[src/rtl/pipeline_hazard_ctrl_if.sv]
// pipeline_hazard_ctrl_if
//   Groups the hazard event inputs and the pipeline-register control outputs
//   of pipeline_hazard_ctrl.
//   master : pipeline side. It drives the events and receives the controls.
//   slave  : sequencer side (pipeline_hazard_ctrl).
//   Events   : ID_EX_MemRead, ID_EX_Rt, IF_ID_Rs, IF_ID_Rt, ID_UsesRt, ID_Jump,
//              EX_BranchTaken, Mem_Busy, IRQ, IRQ_Mask
//   Controls : PC_Write, PC_Sel, IF_ID_Write, IF_Flush, ID_EX_Bubble,
//              Pipe_Hold, ID_IRQ, IRQ_Ack
//   HAZARD_PERF_CNT_EN adds the Stall_Cnt and Flush_Cnt counters.
interface pipeline_hazard_ctrl_if;
  logic       ID_EX_MemRead;
  logic [4:0] ID_EX_Rt;
  logic [4:0] IF_ID_Rs;
  logic [4:0] IF_ID_Rt;
  logic       ID_UsesRt;
  logic       ID_Jump;
  logic       EX_BranchTaken;
  logic       Mem_Busy;
  logic       IRQ;
  logic       IRQ_Mask;

  logic       PC_Write;
  logic [1:0] PC_Sel;
  logic       IF_ID_Write;
  logic       IF_Flush;
  logic       ID_EX_Bubble;
  logic       Pipe_Hold;
  logic       ID_IRQ;
  logic       IRQ_Ack;
`ifdef HAZARD_PERF_CNT_EN
  logic [15:0] Stall_Cnt;
  logic [15:0] Flush_Cnt;
`endif

  modport master (
    output ID_EX_MemRead, ID_EX_Rt, IF_ID_Rs, IF_ID_Rt, ID_UsesRt, ID_Jump,
           EX_BranchTaken, Mem_Busy, IRQ, IRQ_Mask,
`ifdef HAZARD_PERF_CNT_EN
    input  Stall_Cnt, Flush_Cnt,
`endif
    input  PC_Write, PC_Sel, IF_ID_Write, IF_Flush, ID_EX_Bubble, Pipe_Hold,
           ID_IRQ, IRQ_Ack
  );

  modport slave (
    input  ID_EX_MemRead, ID_EX_Rt, IF_ID_Rs, IF_ID_Rt, ID_UsesRt, ID_Jump,
           EX_BranchTaken, Mem_Busy, IRQ, IRQ_Mask,
`ifdef HAZARD_PERF_CNT_EN
    output Stall_Cnt, Flush_Cnt,
`endif
    output PC_Write, PC_Sel, IF_ID_Write, IF_Flush, ID_EX_Bubble, Pipe_Hold,
           ID_IRQ, IRQ_Ack
  );
endinterface

[src/rtl/pipeline_hazard_ctrl.sv]
// pipeline_hazard_ctrl
//   Central stall/flush sequencer for the 5-stage pipeline. Every cycle it
//   decides whether the PC, IF/ID and the downstream registers advance, hold
//   or flush. It also selects the PC source.
//   Ports:
//     sysclk : pipeline clock. State updates on the rising edge.
//     reset  : asynchronous, active-low. While it is low the outputs are idle.
//     hz     : pipeline_hazard_ctrl_if.slave, which carries the events in and
//              the controls out.
//   Parameter IRQ_BLOCK_CYCLES (1..15): the number of cycles after an
//   interrupt entry during which a new interrupt is not accepted.
//   Optional feature macro: HAZARD_PERF_CNT_EN. It adds the saturating
//   16-bit Stall_Cnt and Flush_Cnt counters.
module pipeline_hazard_ctrl #(
  parameter int unsigned IRQ_BLOCK_CYCLES = 3
) (
  input  logic                   sysclk,
  input  logic                   reset,
  pipeline_hazard_ctrl_if.slave  hz
);

  typedef enum logic [1:0] {RUN, MEM_WAIT, IRQ_BLOCK} state_e;

  localparam logic [1:0] PC_SEQ    = 2'd0;
  localparam logic [1:0] PC_BRANCH = 2'd1;
  localparam logic [1:0] PC_JUMP   = 2'd2;
  localparam logic [1:0] PC_EXC    = 2'd3;
  localparam logic [3:0] BLK_LOAD  = 4'(IRQ_BLOCK_CYCLES);

  state_e     state_q, state_d;
  logic       irq_pend_q, irq_pend_d;
  logic [3:0] blk_cnt_q, blk_cnt_d;

  logic       load_use;
  logic       irq_req;
  logic       irq_accept;

  logic       pc_write, if_id_write, if_flush, bubble, hold, id_irq, irq_ack;
  logic [1:0] pc_sel;

  assign load_use = hz.ID_EX_MemRead && (hz.ID_EX_Rt != '0) &&
                    ((hz.ID_EX_Rt == hz.IF_ID_Rs) ||
                     (hz.ID_UsesRt && (hz.ID_EX_Rt == hz.IF_ID_Rt)));

  assign irq_req = (irq_pend_q || hz.IRQ) && !hz.IRQ_Mask;

  always_ff @(posedge sysclk or negedge reset) begin
    if (!reset) begin
      state_q    <= RUN;
      irq_pend_q <= 1'b0;
      blk_cnt_q  <= '0;
    end else begin
      state_q    <= state_d;
      irq_pend_q <= irq_pend_d;
      blk_cnt_q  <= blk_cnt_d;
    end
  end

  always_comb begin
    state_d     = state_q;
    blk_cnt_d   = blk_cnt_q;
    irq_accept  = 1'b0;
    pc_write    = 1'b1;
    if_id_write = 1'b1;
    pc_sel      = PC_SEQ;
    if_flush    = 1'b0;
    bubble      = 1'b0;
    hold        = 1'b0;
    id_irq      = 1'b0;
    irq_ack     = 1'b0;

    case (state_q)
      MEM_WAIT: begin
        if (hz.Mem_Busy) begin
          pc_write    = 1'b0;
          if_id_write = 1'b0;
          hold        = 1'b1;
        end else begin
          // blk_cnt is only nonzero while a block is in progress. It is 0 in
          // RUN because the block exits on the 1->0 decrement. For that
          // reason it also records which state the wait was entered from.
          state_d = (blk_cnt_q != '0) ? IRQ_BLOCK : RUN;
        end
      end

      default: begin // RUN, IRQ_BLOCK
        if (hz.Mem_Busy) begin
          pc_write    = 1'b0;
          if_id_write = 1'b0;
          hold        = 1'b1;
          state_d     = MEM_WAIT;
        end else begin
          if (state_q == IRQ_BLOCK) begin
            blk_cnt_d = blk_cnt_q - 4'd1;
            if (blk_cnt_q <= 4'd1) state_d = RUN;
          end
          if (hz.EX_BranchTaken) begin
            pc_sel   = PC_BRANCH;
            if_flush = 1'b1;
            bubble   = 1'b1;
          end else if ((state_q == RUN) && irq_req) begin
            pc_sel     = PC_EXC;
            if_flush   = 1'b1;
            id_irq     = 1'b1;
            irq_ack    = 1'b1;
            irq_accept = 1'b1;
            blk_cnt_d  = BLK_LOAD;
            state_d    = IRQ_BLOCK;
          end else if (hz.ID_Jump) begin
            pc_sel   = PC_JUMP;
            if_flush = 1'b1;
          end else if (load_use) begin
            pc_write    = 1'b0;
            if_id_write = 1'b0;
            bubble      = 1'b1;
          end
        end
      end
    endcase

    irq_pend_d = irq_accept ? 1'b0 : (irq_pend_q || hz.IRQ);
  end

  // While reset is low the outputs are forced to their idle values, even
  // though the state registers are already cleared asynchronously.
  always_comb begin
    hz.PC_Write     = 1'b1;
    hz.IF_ID_Write  = 1'b1;
    hz.PC_Sel       = PC_SEQ;
    hz.IF_Flush     = 1'b0;
    hz.ID_EX_Bubble = 1'b0;
    hz.Pipe_Hold    = 1'b0;
    hz.ID_IRQ       = 1'b0;
    hz.IRQ_Ack      = 1'b0;
    if (reset) begin
      hz.PC_Write     = pc_write;
      hz.IF_ID_Write  = if_id_write;
      hz.PC_Sel       = pc_sel;
      hz.IF_Flush     = if_flush;
      hz.ID_EX_Bubble = bubble;
      hz.Pipe_Hold    = hold;
      hz.ID_IRQ       = id_irq;
      hz.IRQ_Ack      = irq_ack;
    end
  end

`ifdef HAZARD_PERF_CNT_EN
  logic [15:0] stall_cnt_q, stall_cnt_d;
  logic [15:0] flush_cnt_q, flush_cnt_d;

  always_comb begin
    stall_cnt_d = stall_cnt_q;
    flush_cnt_d = flush_cnt_q;
    if (!hz.PC_Write && (stall_cnt_q != '1)) stall_cnt_d = stall_cnt_q + 16'd1;
    if (hz.IF_Flush  && (flush_cnt_q != '1)) flush_cnt_d = flush_cnt_q + 16'd1;
  end

  always_ff @(posedge sysclk or negedge reset) begin
    if (!reset) begin
      stall_cnt_q <= '0;
      flush_cnt_q <= '0;
    end else begin
      stall_cnt_q <= stall_cnt_d;
      flush_cnt_q <= flush_cnt_d;
    end
  end

  assign hz.Stall_Cnt = stall_cnt_q;
  assign hz.Flush_Cnt = flush_cnt_q;
`endif

endmodule
[src/flat_wrapper.sv]
// flat-port wrapper written by rule: the top's interface ports become plain ports
module pipeline_hazard_ctrl_flat 
#(
  parameter int unsigned IRQ_BLOCK_CYCLES = 3
)
  (sysclk, reset, hz_ID_EX_MemRead, hz_ID_EX_Rt, hz_IF_ID_Rs, hz_IF_ID_Rt, hz_ID_UsesRt, hz_ID_Jump, hz_EX_BranchTaken, hz_Mem_Busy, hz_IRQ, hz_IRQ_Mask, hz_PC_Write, hz_PC_Sel, hz_IF_ID_Write, hz_IF_Flush, hz_ID_EX_Bubble, hz_Pipe_Hold, hz_ID_IRQ, hz_IRQ_Ack);
  pipeline_hazard_ctrl_if hz_i ();
  input  logic sysclk;
  input  logic reset;
  input wire logic [$bits(hz_i.ID_EX_MemRead)-1:0] hz_ID_EX_MemRead;
  input wire logic [$bits(hz_i.ID_EX_Rt)-1:0] hz_ID_EX_Rt;
  input wire logic [$bits(hz_i.IF_ID_Rs)-1:0] hz_IF_ID_Rs;
  input wire logic [$bits(hz_i.IF_ID_Rt)-1:0] hz_IF_ID_Rt;
  input wire logic [$bits(hz_i.ID_UsesRt)-1:0] hz_ID_UsesRt;
  input wire logic [$bits(hz_i.ID_Jump)-1:0] hz_ID_Jump;
  input wire logic [$bits(hz_i.EX_BranchTaken)-1:0] hz_EX_BranchTaken;
  input wire logic [$bits(hz_i.Mem_Busy)-1:0] hz_Mem_Busy;
  input wire logic [$bits(hz_i.IRQ)-1:0] hz_IRQ;
  input wire logic [$bits(hz_i.IRQ_Mask)-1:0] hz_IRQ_Mask;
  output wire logic [$bits(hz_i.PC_Write)-1:0] hz_PC_Write;
  output wire logic [$bits(hz_i.PC_Sel)-1:0] hz_PC_Sel;
  output wire logic [$bits(hz_i.IF_ID_Write)-1:0] hz_IF_ID_Write;
  output wire logic [$bits(hz_i.IF_Flush)-1:0] hz_IF_Flush;
  output wire logic [$bits(hz_i.ID_EX_Bubble)-1:0] hz_ID_EX_Bubble;
  output wire logic [$bits(hz_i.Pipe_Hold)-1:0] hz_Pipe_Hold;
  output wire logic [$bits(hz_i.ID_IRQ)-1:0] hz_ID_IRQ;
  output wire logic [$bits(hz_i.IRQ_Ack)-1:0] hz_IRQ_Ack;
  assign hz_i.ID_EX_MemRead = hz_ID_EX_MemRead;
  assign hz_i.ID_EX_Rt = hz_ID_EX_Rt;
  assign hz_i.IF_ID_Rs = hz_IF_ID_Rs;
  assign hz_i.IF_ID_Rt = hz_IF_ID_Rt;
  assign hz_i.ID_UsesRt = hz_ID_UsesRt;
  assign hz_i.ID_Jump = hz_ID_Jump;
  assign hz_i.EX_BranchTaken = hz_EX_BranchTaken;
  assign hz_i.Mem_Busy = hz_Mem_Busy;
  assign hz_i.IRQ = hz_IRQ;
  assign hz_i.IRQ_Mask = hz_IRQ_Mask;
  assign hz_PC_Write = hz_i.PC_Write;
  assign hz_PC_Sel = hz_i.PC_Sel;
  assign hz_IF_ID_Write = hz_i.IF_ID_Write;
  assign hz_IF_Flush = hz_i.IF_Flush;
  assign hz_ID_EX_Bubble = hz_i.ID_EX_Bubble;
  assign hz_Pipe_Hold = hz_i.Pipe_Hold;
  assign hz_ID_IRQ = hz_i.ID_IRQ;
  assign hz_IRQ_Ack = hz_i.IRQ_Ack;
  pipeline_hazard_ctrl #(.IRQ_BLOCK_CYCLES(IRQ_BLOCK_CYCLES)) u_core (.sysclk(sysclk), .reset(reset), .hz(hz_i));
endmodule
[config.mk]
export PLATFORM = ihp-sg13g2
export DESIGN_NAME = pipeline_hazard_ctrl_flat
export DESIGN_NICKNAME = d
export VERILOG_FILES = /design/src/rtl/pipeline_hazard_ctrl_if.sv /design/src/rtl/pipeline_hazard_ctrl.sv /design/src/flat_wrapper.sv
export SDC_FILE = /design/constraint.sdc
export NUM_CORES = 1
export LEC_CHECK = 0
export BUFFER_PORTS_ARGS = -buffer_cell sg13g2_buf_2
export CORE_AREA = 18 18 81 84
export CTS_CLUSTER_DIAMETER = 80
export CTS_CLUSTER_SIZE = 7
export DETAILED_ROUTE_END_ITERATION = 6
export DIE_AREA = 0 0 99 102
export GPL_ROUTABILITY_DRIVEN = 1
export HOLD_SLACK_MARGIN = 0.12
export MAX_ROUTING_LAYER = Metal4
export SETUP_SLACK_MARGIN = 0.15
export SYNTH_ARGS = -nofsm -noshare
export SYNTH_HDL_FRONTEND = slang
export SYNTH_SLANG_ARGS = --single-unit
[constraint.sdc]
create_clock -name sysclk -period 1.04 [get_ports sysclk]
set_input_delay 0.052 -clock sysclk [delete_from_list [all_inputs] [get_ports sysclk]]
set_output_delay 0.052 -clock sysclk [all_outputs]
set_load 0.05 [all_outputs]
==> impl_metrics.ini, run 1 <==
[power_and_ir_drop]
leakage_nw = 156.5
powerDensity_mw_per_mm2 = 617.5
p_total_w = 0.001041
vdd_drop_max_uv = 1996

[detailed_routing]
drcViolationCount = 0
via_per_inst = 5.172
postRouteAntennaNets = 0
num_vias = 631
wire_per_inst_microns = 23.46
drt-total-wl_microns = 2862
drtIter0Drc = 74
first_pass_iters = 4

[synth]
syn_area_sq_um = 999.7
synth-seq-cells = 7
seq_area_frac_synth_pct = 34.30
synth_nets = 92
synthTopCellsByArea = dfrbpq_1 34%, xor2_1 13%, nor2_1 5.8%
synthCells = 68
ys_warn_count = 1
synth_top_area_share_pct = 34.30
synth_top_area_cell = dfrbpq_1
avgSynthCellArea_sq_um = 14.70
synth_cell_types = 23

[sta]
drv_fanout = 0
period_share_pct = 100.6
hold_viol_final = 0
rsz0062_at_grt = yes
timing.final.crit_period_ns = 1.046
worst_slack_ns = -0.005929
max_freq_ghz = 0.9561
slew_viol_final = 0
finalClockSkew_ns = 0.004593
setup_viol = 4
slew_headroom_pct = 92.68
worstMarginPinSlew_ns = 0.1834

[die]
dieWidth_microns = 99
die_h_microns = 102
ios = 33
row_count = 17
start_util_pct = 24.93
die-area_sq_mm = 0.01010
tap_cells = 0
core_area_sq_mm = 0.004010

[worst_setup_path]
cp.arrival_ns = 0.99
startpoint = u_core.irq_pend_q$_DFF_PN0_
crit_path_start_kind = register
rr_startpoint = u_core.state_q[1]$_DFFE_PN0P_
cp-end-kind = output port
cp.required_ns = 0.99
critPathKind = register to output port
cp_max_fo = 2

[clock_tree]
cts_buffer_depth = 2
htree_levels = 1
cts_made_buffers = 3
clock_latency_ns = 0.15
cts_root_buf = buf_2
cts_tree = done
clock-sinks = 7
clk_pin_slew_ns = 0.05

[placement]
port_buffers = 32
pre_cts_ws_ns = 0.05222
dp_hpwl_microns = 2133
dp.cells = 101
finalWeightedCongestion = 0.7395
post_dp_cell_area_sq_mm = 0.001305

[global_route]
grt_pass1_wl_microns = 4284
grt_usage_pct = 5.457
grt_max_degree = 7
grt_overflow = 0
antenna_found_initial = 0
grt_pass1_vias = 670

[worst_hold_path]
worstHoldStart = hz_Mem_Busy
hp-class = primary input to register

[layout]
drive_gt1_share_pct = 49.18
layoutNonFillerInstCount = 122
area_growth_pct = 68.60
fin_util_pct = 42.04
fillerInstances = 260
antenna_cells = 0
final_nets = 147
final_area_sq_mm = 0.001686

[outcome]
status = finished, violations left
violations = negative setup slack

[flow_run]
cap_viol_max_count = 0
==> flip-flops by register name, summed over array words and instances, names as in the netlist <==
signal	flops
u_core.blk_cnt_q	4
u_core.irq_pend_q	1
u_core.state_q	2
==> worst max-delay path, stage by stage (launching register included) <==
cell      delay, ns
dfrbpq_1       0.19
or2_1          0.09
buf_1          0.07
buf_1          0.07
nand2_2        0.06
nor3_2         0.11
and2_2         0.16
buf_8          0.10
==> logic make-up (layout without fill, tap and decap cells) <==
family                 after synthesis  count (layout)  synth area share (%)
AO/OA/AOI/OAI                        9               9                 9.252
XOR/XNOR                            13              13                 18.88
buffers and inverters                6              60                 3.811
flip-flops                           7               7                 34.30
AND/OR/NAND/NOR                     33              33                 33.76
==> cell usage in the layout (no fill, tap or decap), drive strengths merged, types with 4 or more instances in the layout <==
master / n
nor2: 8
dfrbpq: 7
inv: 5
nor4: 5
a21oi: 4
xor2: 9
nor3: 5
xnor2: 4
buf: 52
==> power breakdown <==
group | total [W] | internal (W) | switching, W
combinational | 0.000376 | 0.000200 | 0.000177
clock | 0.000121 | 0.0000598 | 0.0000613
sequential | 0.000543 | 0.000486 | 0.0000571
total | 0.00104 | 0.000746 | 0.000295
==> cell usage after synthesis <==
cell type / number
xor2_1: 9
nand2_1: 2
nor3_1: 2
a22oi_1: 1
nor4_2: 2
nor2b_1: 3
buf_1: 2
nor2_1: 8
dfrbpq_1: 7
a21oi_1: 3
and2_1: 3
inv_2: 1
xnor2_1: 4
nor3_2: 3
or3_1: 1
a21oi_2: 1
nand2b_1: 2
nor4_1: 3
inv_1: 3
nand3_1: 2
or2_1: 2
o21ai_1: 3
a21o_1: 1
==> repair_timing <==
action                                  CTS  global route
endpoints found under the setup margin   12            13
cloned                                    0             0
hold endpoints to repair                  6             0
pin swaps                                 5            13
hold buffers                              3             0
resized for setup                        18            15
setup buffers                             8             6
==> final timing paths <==
| kind | endpoint | slack, ns | cells past startpoint |
|---|---|---|---|
| max | hz_ID_IRQ | -0.006 | 7 |
| min | u_core.blk_cnt_q[0]$_DFFE_PN0P_ | 0.22 | 4 |
| max reg2reg | u_core.blk_cnt_q[2]$_DFFE_PN0P_ | 0.09 | 6 |
| min reg2reg | u_core.blk_cnt_q[2]$_DFFE_PN0P_ | 0.35 | 2 |
| max in group asynchronous | u_core.state_q[1]$_DFFE_PN0P_ | 0.50 | 2 |
| min in group asynchronous | u_core.blk_cnt_q[3]$_DFFE_PN0P_ | 0.25 | 2 |
==> stage by stage <==
step                hold WS [ns]  setup TNS [ns]
global route              0.2287         -0.4646
floorplan                 0.1079               0
CTS                       0.1901        -0.03029
finish                    0.2171        -0.02230
detailed placement        0.2419               0
global placement          0.2401               0
==> routing by layer <==
| metal | part of all wire, % | wire length [microns] | vias up | GRT usage (%) |
|---|---|---|---|---|
| Metal3 | 48 | 1388 | 11 | 6.355 |
| Metal1 | - | - | 342 | - |
| Metal4 | 2.8 | 79 | 0 | 0.1881 |
| Metal5 | 0 | 0 | - | - |
| Metal2 | 49 | 1395 | 278 | 9.591 |
==> area by class of cell <==
type | instances | area, sq um | share of cell area, %
Clock inverter | 1 | 5.443 | 0.3229
Timing Repair Buffer | 52 | 595.1 | 35.31
Multi-Input combinational cell | 55 | 675.0 | 40.04
Clock buffer | 3 | 27.22 | 1.615
Inverter | 4 | 36.29 | 2.153
Sequential cell | 7 | 346.6 | 20.56
Power figures use the tool's default switching activity.
==> run 2: changes to the inputs <==
- CELL_PAD_IN_SITES_DETAIL_PLACEMENT: not set -> 0
- CELL_PAD_IN_SITES_GLOBAL_PLACEMENT: not set -> 1
- GPL_TIMING_DRIVEN: not set -> 0
- PLACE_DENSITY_LB_ADDON: not set -> 0.1
==> impl_metrics.ini, run 2 (synthesis gave the netlist of run 1 again) <==
[outcome]
status = finished, violations left
violations = negative setup slack

[worst_hold_path]
whs_path_depth = 4
worstHoldStart = hz_Mem_Busy
hp-class = primary input to register
holdPathEnd = u_core.blk_cnt_q[0]$_DFFE_PN0P_

[worst_setup_path]
critPathKind = register to output port
cp-end-kind = output port
crit_family = buffers and inverters
path_buf_inv = 4
r2r_end = u_core.state_q[1]$_DFFE_PN0P_
cp.required_ns = 0.99
crit_path_start_kind = register
rr_startpoint = u_core.irq_pend_q$_DFF_PN0_
cp_max_fo = 4
crit_chain = buf_2 > inv_2 > o21ai_1 > or2_2 > buf_1 > nor2b_2 > buf_8
r2r_setup_slack_ns = 0.13
slowest_stage = dfrbpq_2
cpPeakStageDelay_ns = 0.20
r2r_cells = 8
cp.arrival_ns = 1.03

[clock_tree]
cts_tree = done
clock-sinks = 7
cts_root_buf = buf_2
htree_levels = 1
cts_buffer_depth = 2
clock_latency_ns = 0.15
cts_made_buffers = 3
clk_pin_slew_ns = 0.05

[layout]
reg_top3 = u_core.blk_cnt_q (4), u_core.state_q (2), u_core.irq_pend_q (1)
antenna_cells = 0
fin_util_pct = 43.39
layoutNonFillerInstCount = 122
area_growth_pct = 74.05
final_common_cell = buf_2
drive_gt1_share_pct = 52.46
final_nets = 147
mostFrequentLayoutCells = 31 x buf_2, 10 x buf_1, 9 x xor2_1, 7 x nor2_1, 7 x buf_8
regMostFlops = u_core.blk_cnt_q
largest_reg_flops = 4

[detailed_routing]
first_pass_iters = 4
metal2_length_microns = 1488
drtIter0Drc = 17
wire_per_inst_microns = 22.23
wl_metal4_microns = 64
drcViolationCount = 0
via_per_inst = 4.984
num_vias = 608
drt-total-wl_microns = 2712
postRouteAntennaNets = 0
wl_metal3_microns = 1159

[flow_run]
cap_viol_max_count = 0

[sta]
worstMarginPinSlew_ns = 0.2214
hold_viol_final = 0
period_share_pct = 104.1
setup_viol = 4
drv_fanout = 0
slew_headroom_pct = 91.17
rsz0062_at_grt = yes
worst_slack_ns = -0.04214
slew_viol_final = 0
timing.final.crit_period_ns = 1.082
finalClockSkew_ns = 0.001501
max_freq_ghz = 0.9241
tns_ns = -0.1222
hold_slack_ns = 0.2060

[placement]
finalWeightedCongestion = 0.6672
pre_cts_ws_ns = -0.09931
port_buffers = 32
dp_hpwl_microns = 1989
dp.cells = 101

[die]
start_util_pct = 24.93
die_h_microns = 102
core_area_sq_mm = 0.004010
tap_cells = 0
die-area_sq_mm = 0.01010
ios = 33
row_count = 17
dieWidth_microns = 99

[power_and_ir_drop]
power.share.switching_pct = 27.74
powerDensity_mw_per_mm2 = 577.5
combPwrFrac_pct = 34.0
vdd_drop_max_uv = 1123
p_int_w = 0.0007260
power.switching_w = 0.0002787
p_clk_share_pct = 11.9
p_seq_share_pct = 54.1
leakage_nw = 155.2

[global_route]
grt_pass1_vias = 651
grt_usage_pct = 5.126
grt_max_degree = 9
grt_pass1_wl_microns = 4075
antenna_found_initial = 0
grt_overflow = 0
[run 2: changes by cell type in the layout (fill, tap and decap cells not counted)]
cell	delta
buf_2	+3
nand2_2	+1
nand2_1	-1
buf_1	-4
inv_2	+1
nor2_1	+1
buf_8	-1
inv_8	-1
nor2_2	-1
buf_16	+2
[run 2: layout make-up]
type,instances,area (sq um)
clock inverter,1,5.443
fill,260,2270
timing repair buffer,50,627.8
sequential,7,346.6
multi-input combinational,55,675.0
inverter,4,25.40
clock buffer,3,27.22
buffer,2,32.66
[run 2: per-layer routing]
layer | part of all wire (%) | track usage, % | vias to the layer above
Metal5 | 0 | - | -
Metal1 | - | - | 340
Metal3 | 43 | 6.169 | 12
Metal4 | 2.4 | 0 | 0
Metal2 | 55 | 8.933 | 256
[run 2: how the worst max path moves through the flow]
stage                                        startpoint              end  slack, ns  cells after the start
after floorplan           u_core.state_q[0]$_DFFE_PN0P_     hz_PC_Sel[1]       0.01                      4
after global placement    u_core.state_q[0]$_DFFE_PN0P_       hz_IRQ_Ack      -0.11                      6
after detailed placement  u_core.state_q[0]$_DFFE_PN0P_       hz_IRQ_Ack       -0.1                      6
after CTS                   u_core.irq_pend_q$_DFF_PN0_      hz_PC_Write      -0.06                      7
after global routing        u_core.irq_pend_q$_DFF_PN0_  hz_ID_EX_Bubble      -0.13                      6
final                     u_core.state_q[0]$_DFFE_PN0P_  hz_ID_EX_Bubble      -0.04                      7
[run 2: worst min-delay path, cell delays in order]
cell,delay (ns)
buf_2,0.09
nor3_1,0.06
xnor2_1,0.07
nand2b_1,0.05
[run 2: what timing repair did]
| action | in CTS | in global routing |
|---|---|---|
| cloned | 0 | 0 |
| resized for setup | 29 | 7 |
| pin swaps | 10 | 7 |
| endpoints found under the setup margin | 14 | 14 |
| setup buffers | 8 | 6 |
| hold endpoints to repair | 4 | 0 |
| hold buffers | 3 | 0 |
[run 2: through the flow]
stage | area (sq um) | power (W)
final | 1740 | 0.001005
after global routing | 1740 | 0.001066
after CTS | 1638 | 0.0009846
after detailed placement | 1319 | 0.0008026
after global placement | 1312 | 0.0008025
after floorplan | 1022 | 0.0007116
[run 2: power by group through the flow]
stage	registers, W	logic (W)	clock network [W]
floorplan	0.000527	0.000185	0
global placement	0.000544	0.000258	0
detailed placement	0.000543	0.000259	0
CTS	0.000540	0.000318	0.000127
global route	0.000555	0.000375	0.000135
finish	0.000543	0.000342	0.000120
==> run 3: changes to the inputs <==
- PLACE_DENSITY: not set -> 0.66
- PLACE_DENSITY_LB_ADDON: 0.1 -> not set
- SKIP_LAST_GASP: not set -> 1
==> impl_metrics.ini, run 3 (synthesis gave the netlist of run 1 again) <==
[outcome]
status = finished, violations left
violations = negative setup slack

[global_route]
grt_pass1_wl_microns = 4420
grt_util_metal4_pct = 0
antenna_found_initial = 0
use_metal3_pct = 6.912
gr-usage-metal2_pct = 9.732
grt_max_degree = 9
grt_overflow = 0
grt_pass1_vias = 711
grt_usage_pct = 5.659
top_usage_layer = Metal2

[die]
row_count = 17
start_util_pct = 24.93
die_h_microns = 102
dieWidth_microns = 99
ios = 33
core_area_sq_mm = 0.004010
die-area_sq_mm = 0.01010
tap_cells = 0

[layout]
reg_top3 = u_core.blk_cnt_q (4), u_core.state_q (2), u_core.irq_pend_q (1)
final_area_sq_mm = 0.001736
layoutNonFillerInstCount = 127
final_nets = 152
area_growth_pct = 73.68
drive_gt1_share_pct = 48.82
final_common_cell = buf_2
antenna_cells = 0
regMostFlops = u_core.blk_cnt_q
largest_reg_flops = 4
mostFrequentLayoutCells = 32 x buf_2, 14 x buf_1, 9 x xor2_1, 7 x nor2_1, 7 x buf_8

[detailed_routing]
wire_per_inst_microns = 22.46
num_vias = 633
drt-total-wl_microns = 2852
via_per_inst = 4.984
postRouteAntennaNets = 0
first_pass_iters = 4
drtIter0Drc = 46
drcViolationCount = 0

[sta]
finalClockSkew_ns = 0.002960
hold_viol_final = 0
worstMarginPinSlew_ns = 0.2126
setup_viol = 4
rsz0062_at_grt = yes
max_freq_ghz = 0.9268
slew_headroom_pct = 91.52
worst_slack_ns = -0.03899
timing.final.crit_period_ns = 1.079
slew_viol_final = 0
drv_fanout = 0
period_share_pct = 103.7

[worst_setup_path]
cpPeakStageDelay_ns = 0.18
path_buf_inv = 2
r2r_setup_slack_ns = 0.09
startpoint = u_core.irq_pend_q$_DFF_PN0_
cp.required_ns = 0.99
r2r_end = u_core.blk_cnt_q[2]$_DFFE_PN0P_
cp_max_fo = 2
rr_startpoint = u_core.state_q[0]$_DFFE_PN0P_
cp.arrival_ns = 1.03
cp-end-kind = output port
crit_chain = or2_1 > a21oi_2 > nand3_1 > nor4_2 > nor2_2 > buf_2 > buf_8
crit_path_start_kind = register
crit_family = simple AND/OR/NAND/NOR gates
r2r_cells = 6
critPathKind = register to output port
critPathCapture = hz_PC_Write
slowest_stage = dfrbpq_1
cp.depth = 7

[power_and_ir_drop]
vdd_drop_max_uv = 1669
leakage_nw = 156.4
powerDensity_mw_per_mm2 = 583.2
p_total_w = 0.001013

[clock_tree]
cts_tree = done
clock-sinks = 7
clock_latency_ns = 0.16
cts_made_buffers = 3
clk_pin_slew_ns = 0.05
htree_levels = 1
cts_root_buf = buf_2
cts_buffer_depth = 2

[placement]
finalWeightedCongestion = 0.7071
dp_hpwl_microns = 2071
pre_cts_ws_ns = -0.08380
port_buffers = 32
dp.cells = 101
post_dp_cell_area_sq_mm = 0.001319

[worst_hold_path]
worstHoldStart = hz_Mem_Busy
hp-class = primary input to register

[flow_run]
cap_viol_max_count = 0
-- run 3: final cells by class --
cell class | instances | area, sq um
Clock buffer | 3 | 27.22
Multi-Input combinational cell | 55 | 665.9
Fill cell | 251 | 2273
Buffer | 2 | 32.66
Clock inverter | 1 | 5.443
Inverter | 4 | 23.59
Sequential cell | 7 | 346.6
Timing Repair Buffer | 55 | 635.0
-- run 3: worst min path at each step --
stage | end | slack, ns | depth (start not counted)
floorplan | u_core.state_q[1]$_DFFE_PN0P_ | 0.11 | 1
global placement | u_core.irq_pend_q$_DFF_PN0_ | 0.24 | 3
detailed placement | u_core.irq_pend_q$_DFF_PN0_ | 0.24 | 1
CTS | u_core.blk_cnt_q[0]$_DFFE_PN0P_ | 0.20 | 4
global route | u_core.blk_cnt_q[0]$_DFFE_PN0P_ | 0.23 | 4
finish | u_core.blk_cnt_q[0]$_DFFE_PN0P_ | 0.20 | 4
-- run 3: report_power, final --
| group | switching, W | total [W] | internal [W] |
|---|---|---|---|
| clock network | 0.0000638 | 0.000124 | 0.0000598 |
| registers | 0.0000482 | 0.000534 | 0.000486 |
| logic | 0.000169 | 0.000355 | 0.000186 |
| total | 0.000281 | 0.00101 | 0.000731 |
-- run 3: through the flow --
stage / util (%) / TNS, ns / hold WS (ns)
after global routing: 43.30 / -0.7426 / 0.2300
after detailed placement: 32.90 / -0.1113 / 0.2364
final: 43.30 / -0.1146 / 0.2038
after floorplan: - / 0 / 0.1079
after CTS: 40.81 / -0.1998 / 0.2050
after global placement: 32.71 / -0.1003 / 0.2402
-- run 3: worst register-to-register path: stages (launching register included) --
cell,delay [ns]
dfrbpq_2,0.20
buf_1,0.08
buf_2,0.08
nor4_2,0.17
nor2b_2,0.17
xnor2_1,0.10
nor2_1,0.04
-- run 3: metal layers --
| metal | routed length [microns] | share of wire (%) |
|---|---|---|
| Metal2 | 1501 | 53 |
| Metal4 | 14 | 0.49 |
| Metal5 | 0 | 0 |
| Metal3 | 1336 | 47 |
-- run 3: what timing repair did --
action,in CTS,in global routing
pin swaps,12,10
endpoints found under the hold margin,4,0
endpoints found under the setup margin,14,14
resized for setup,25,8
setup buffers,13,6
hold buffers,3,0
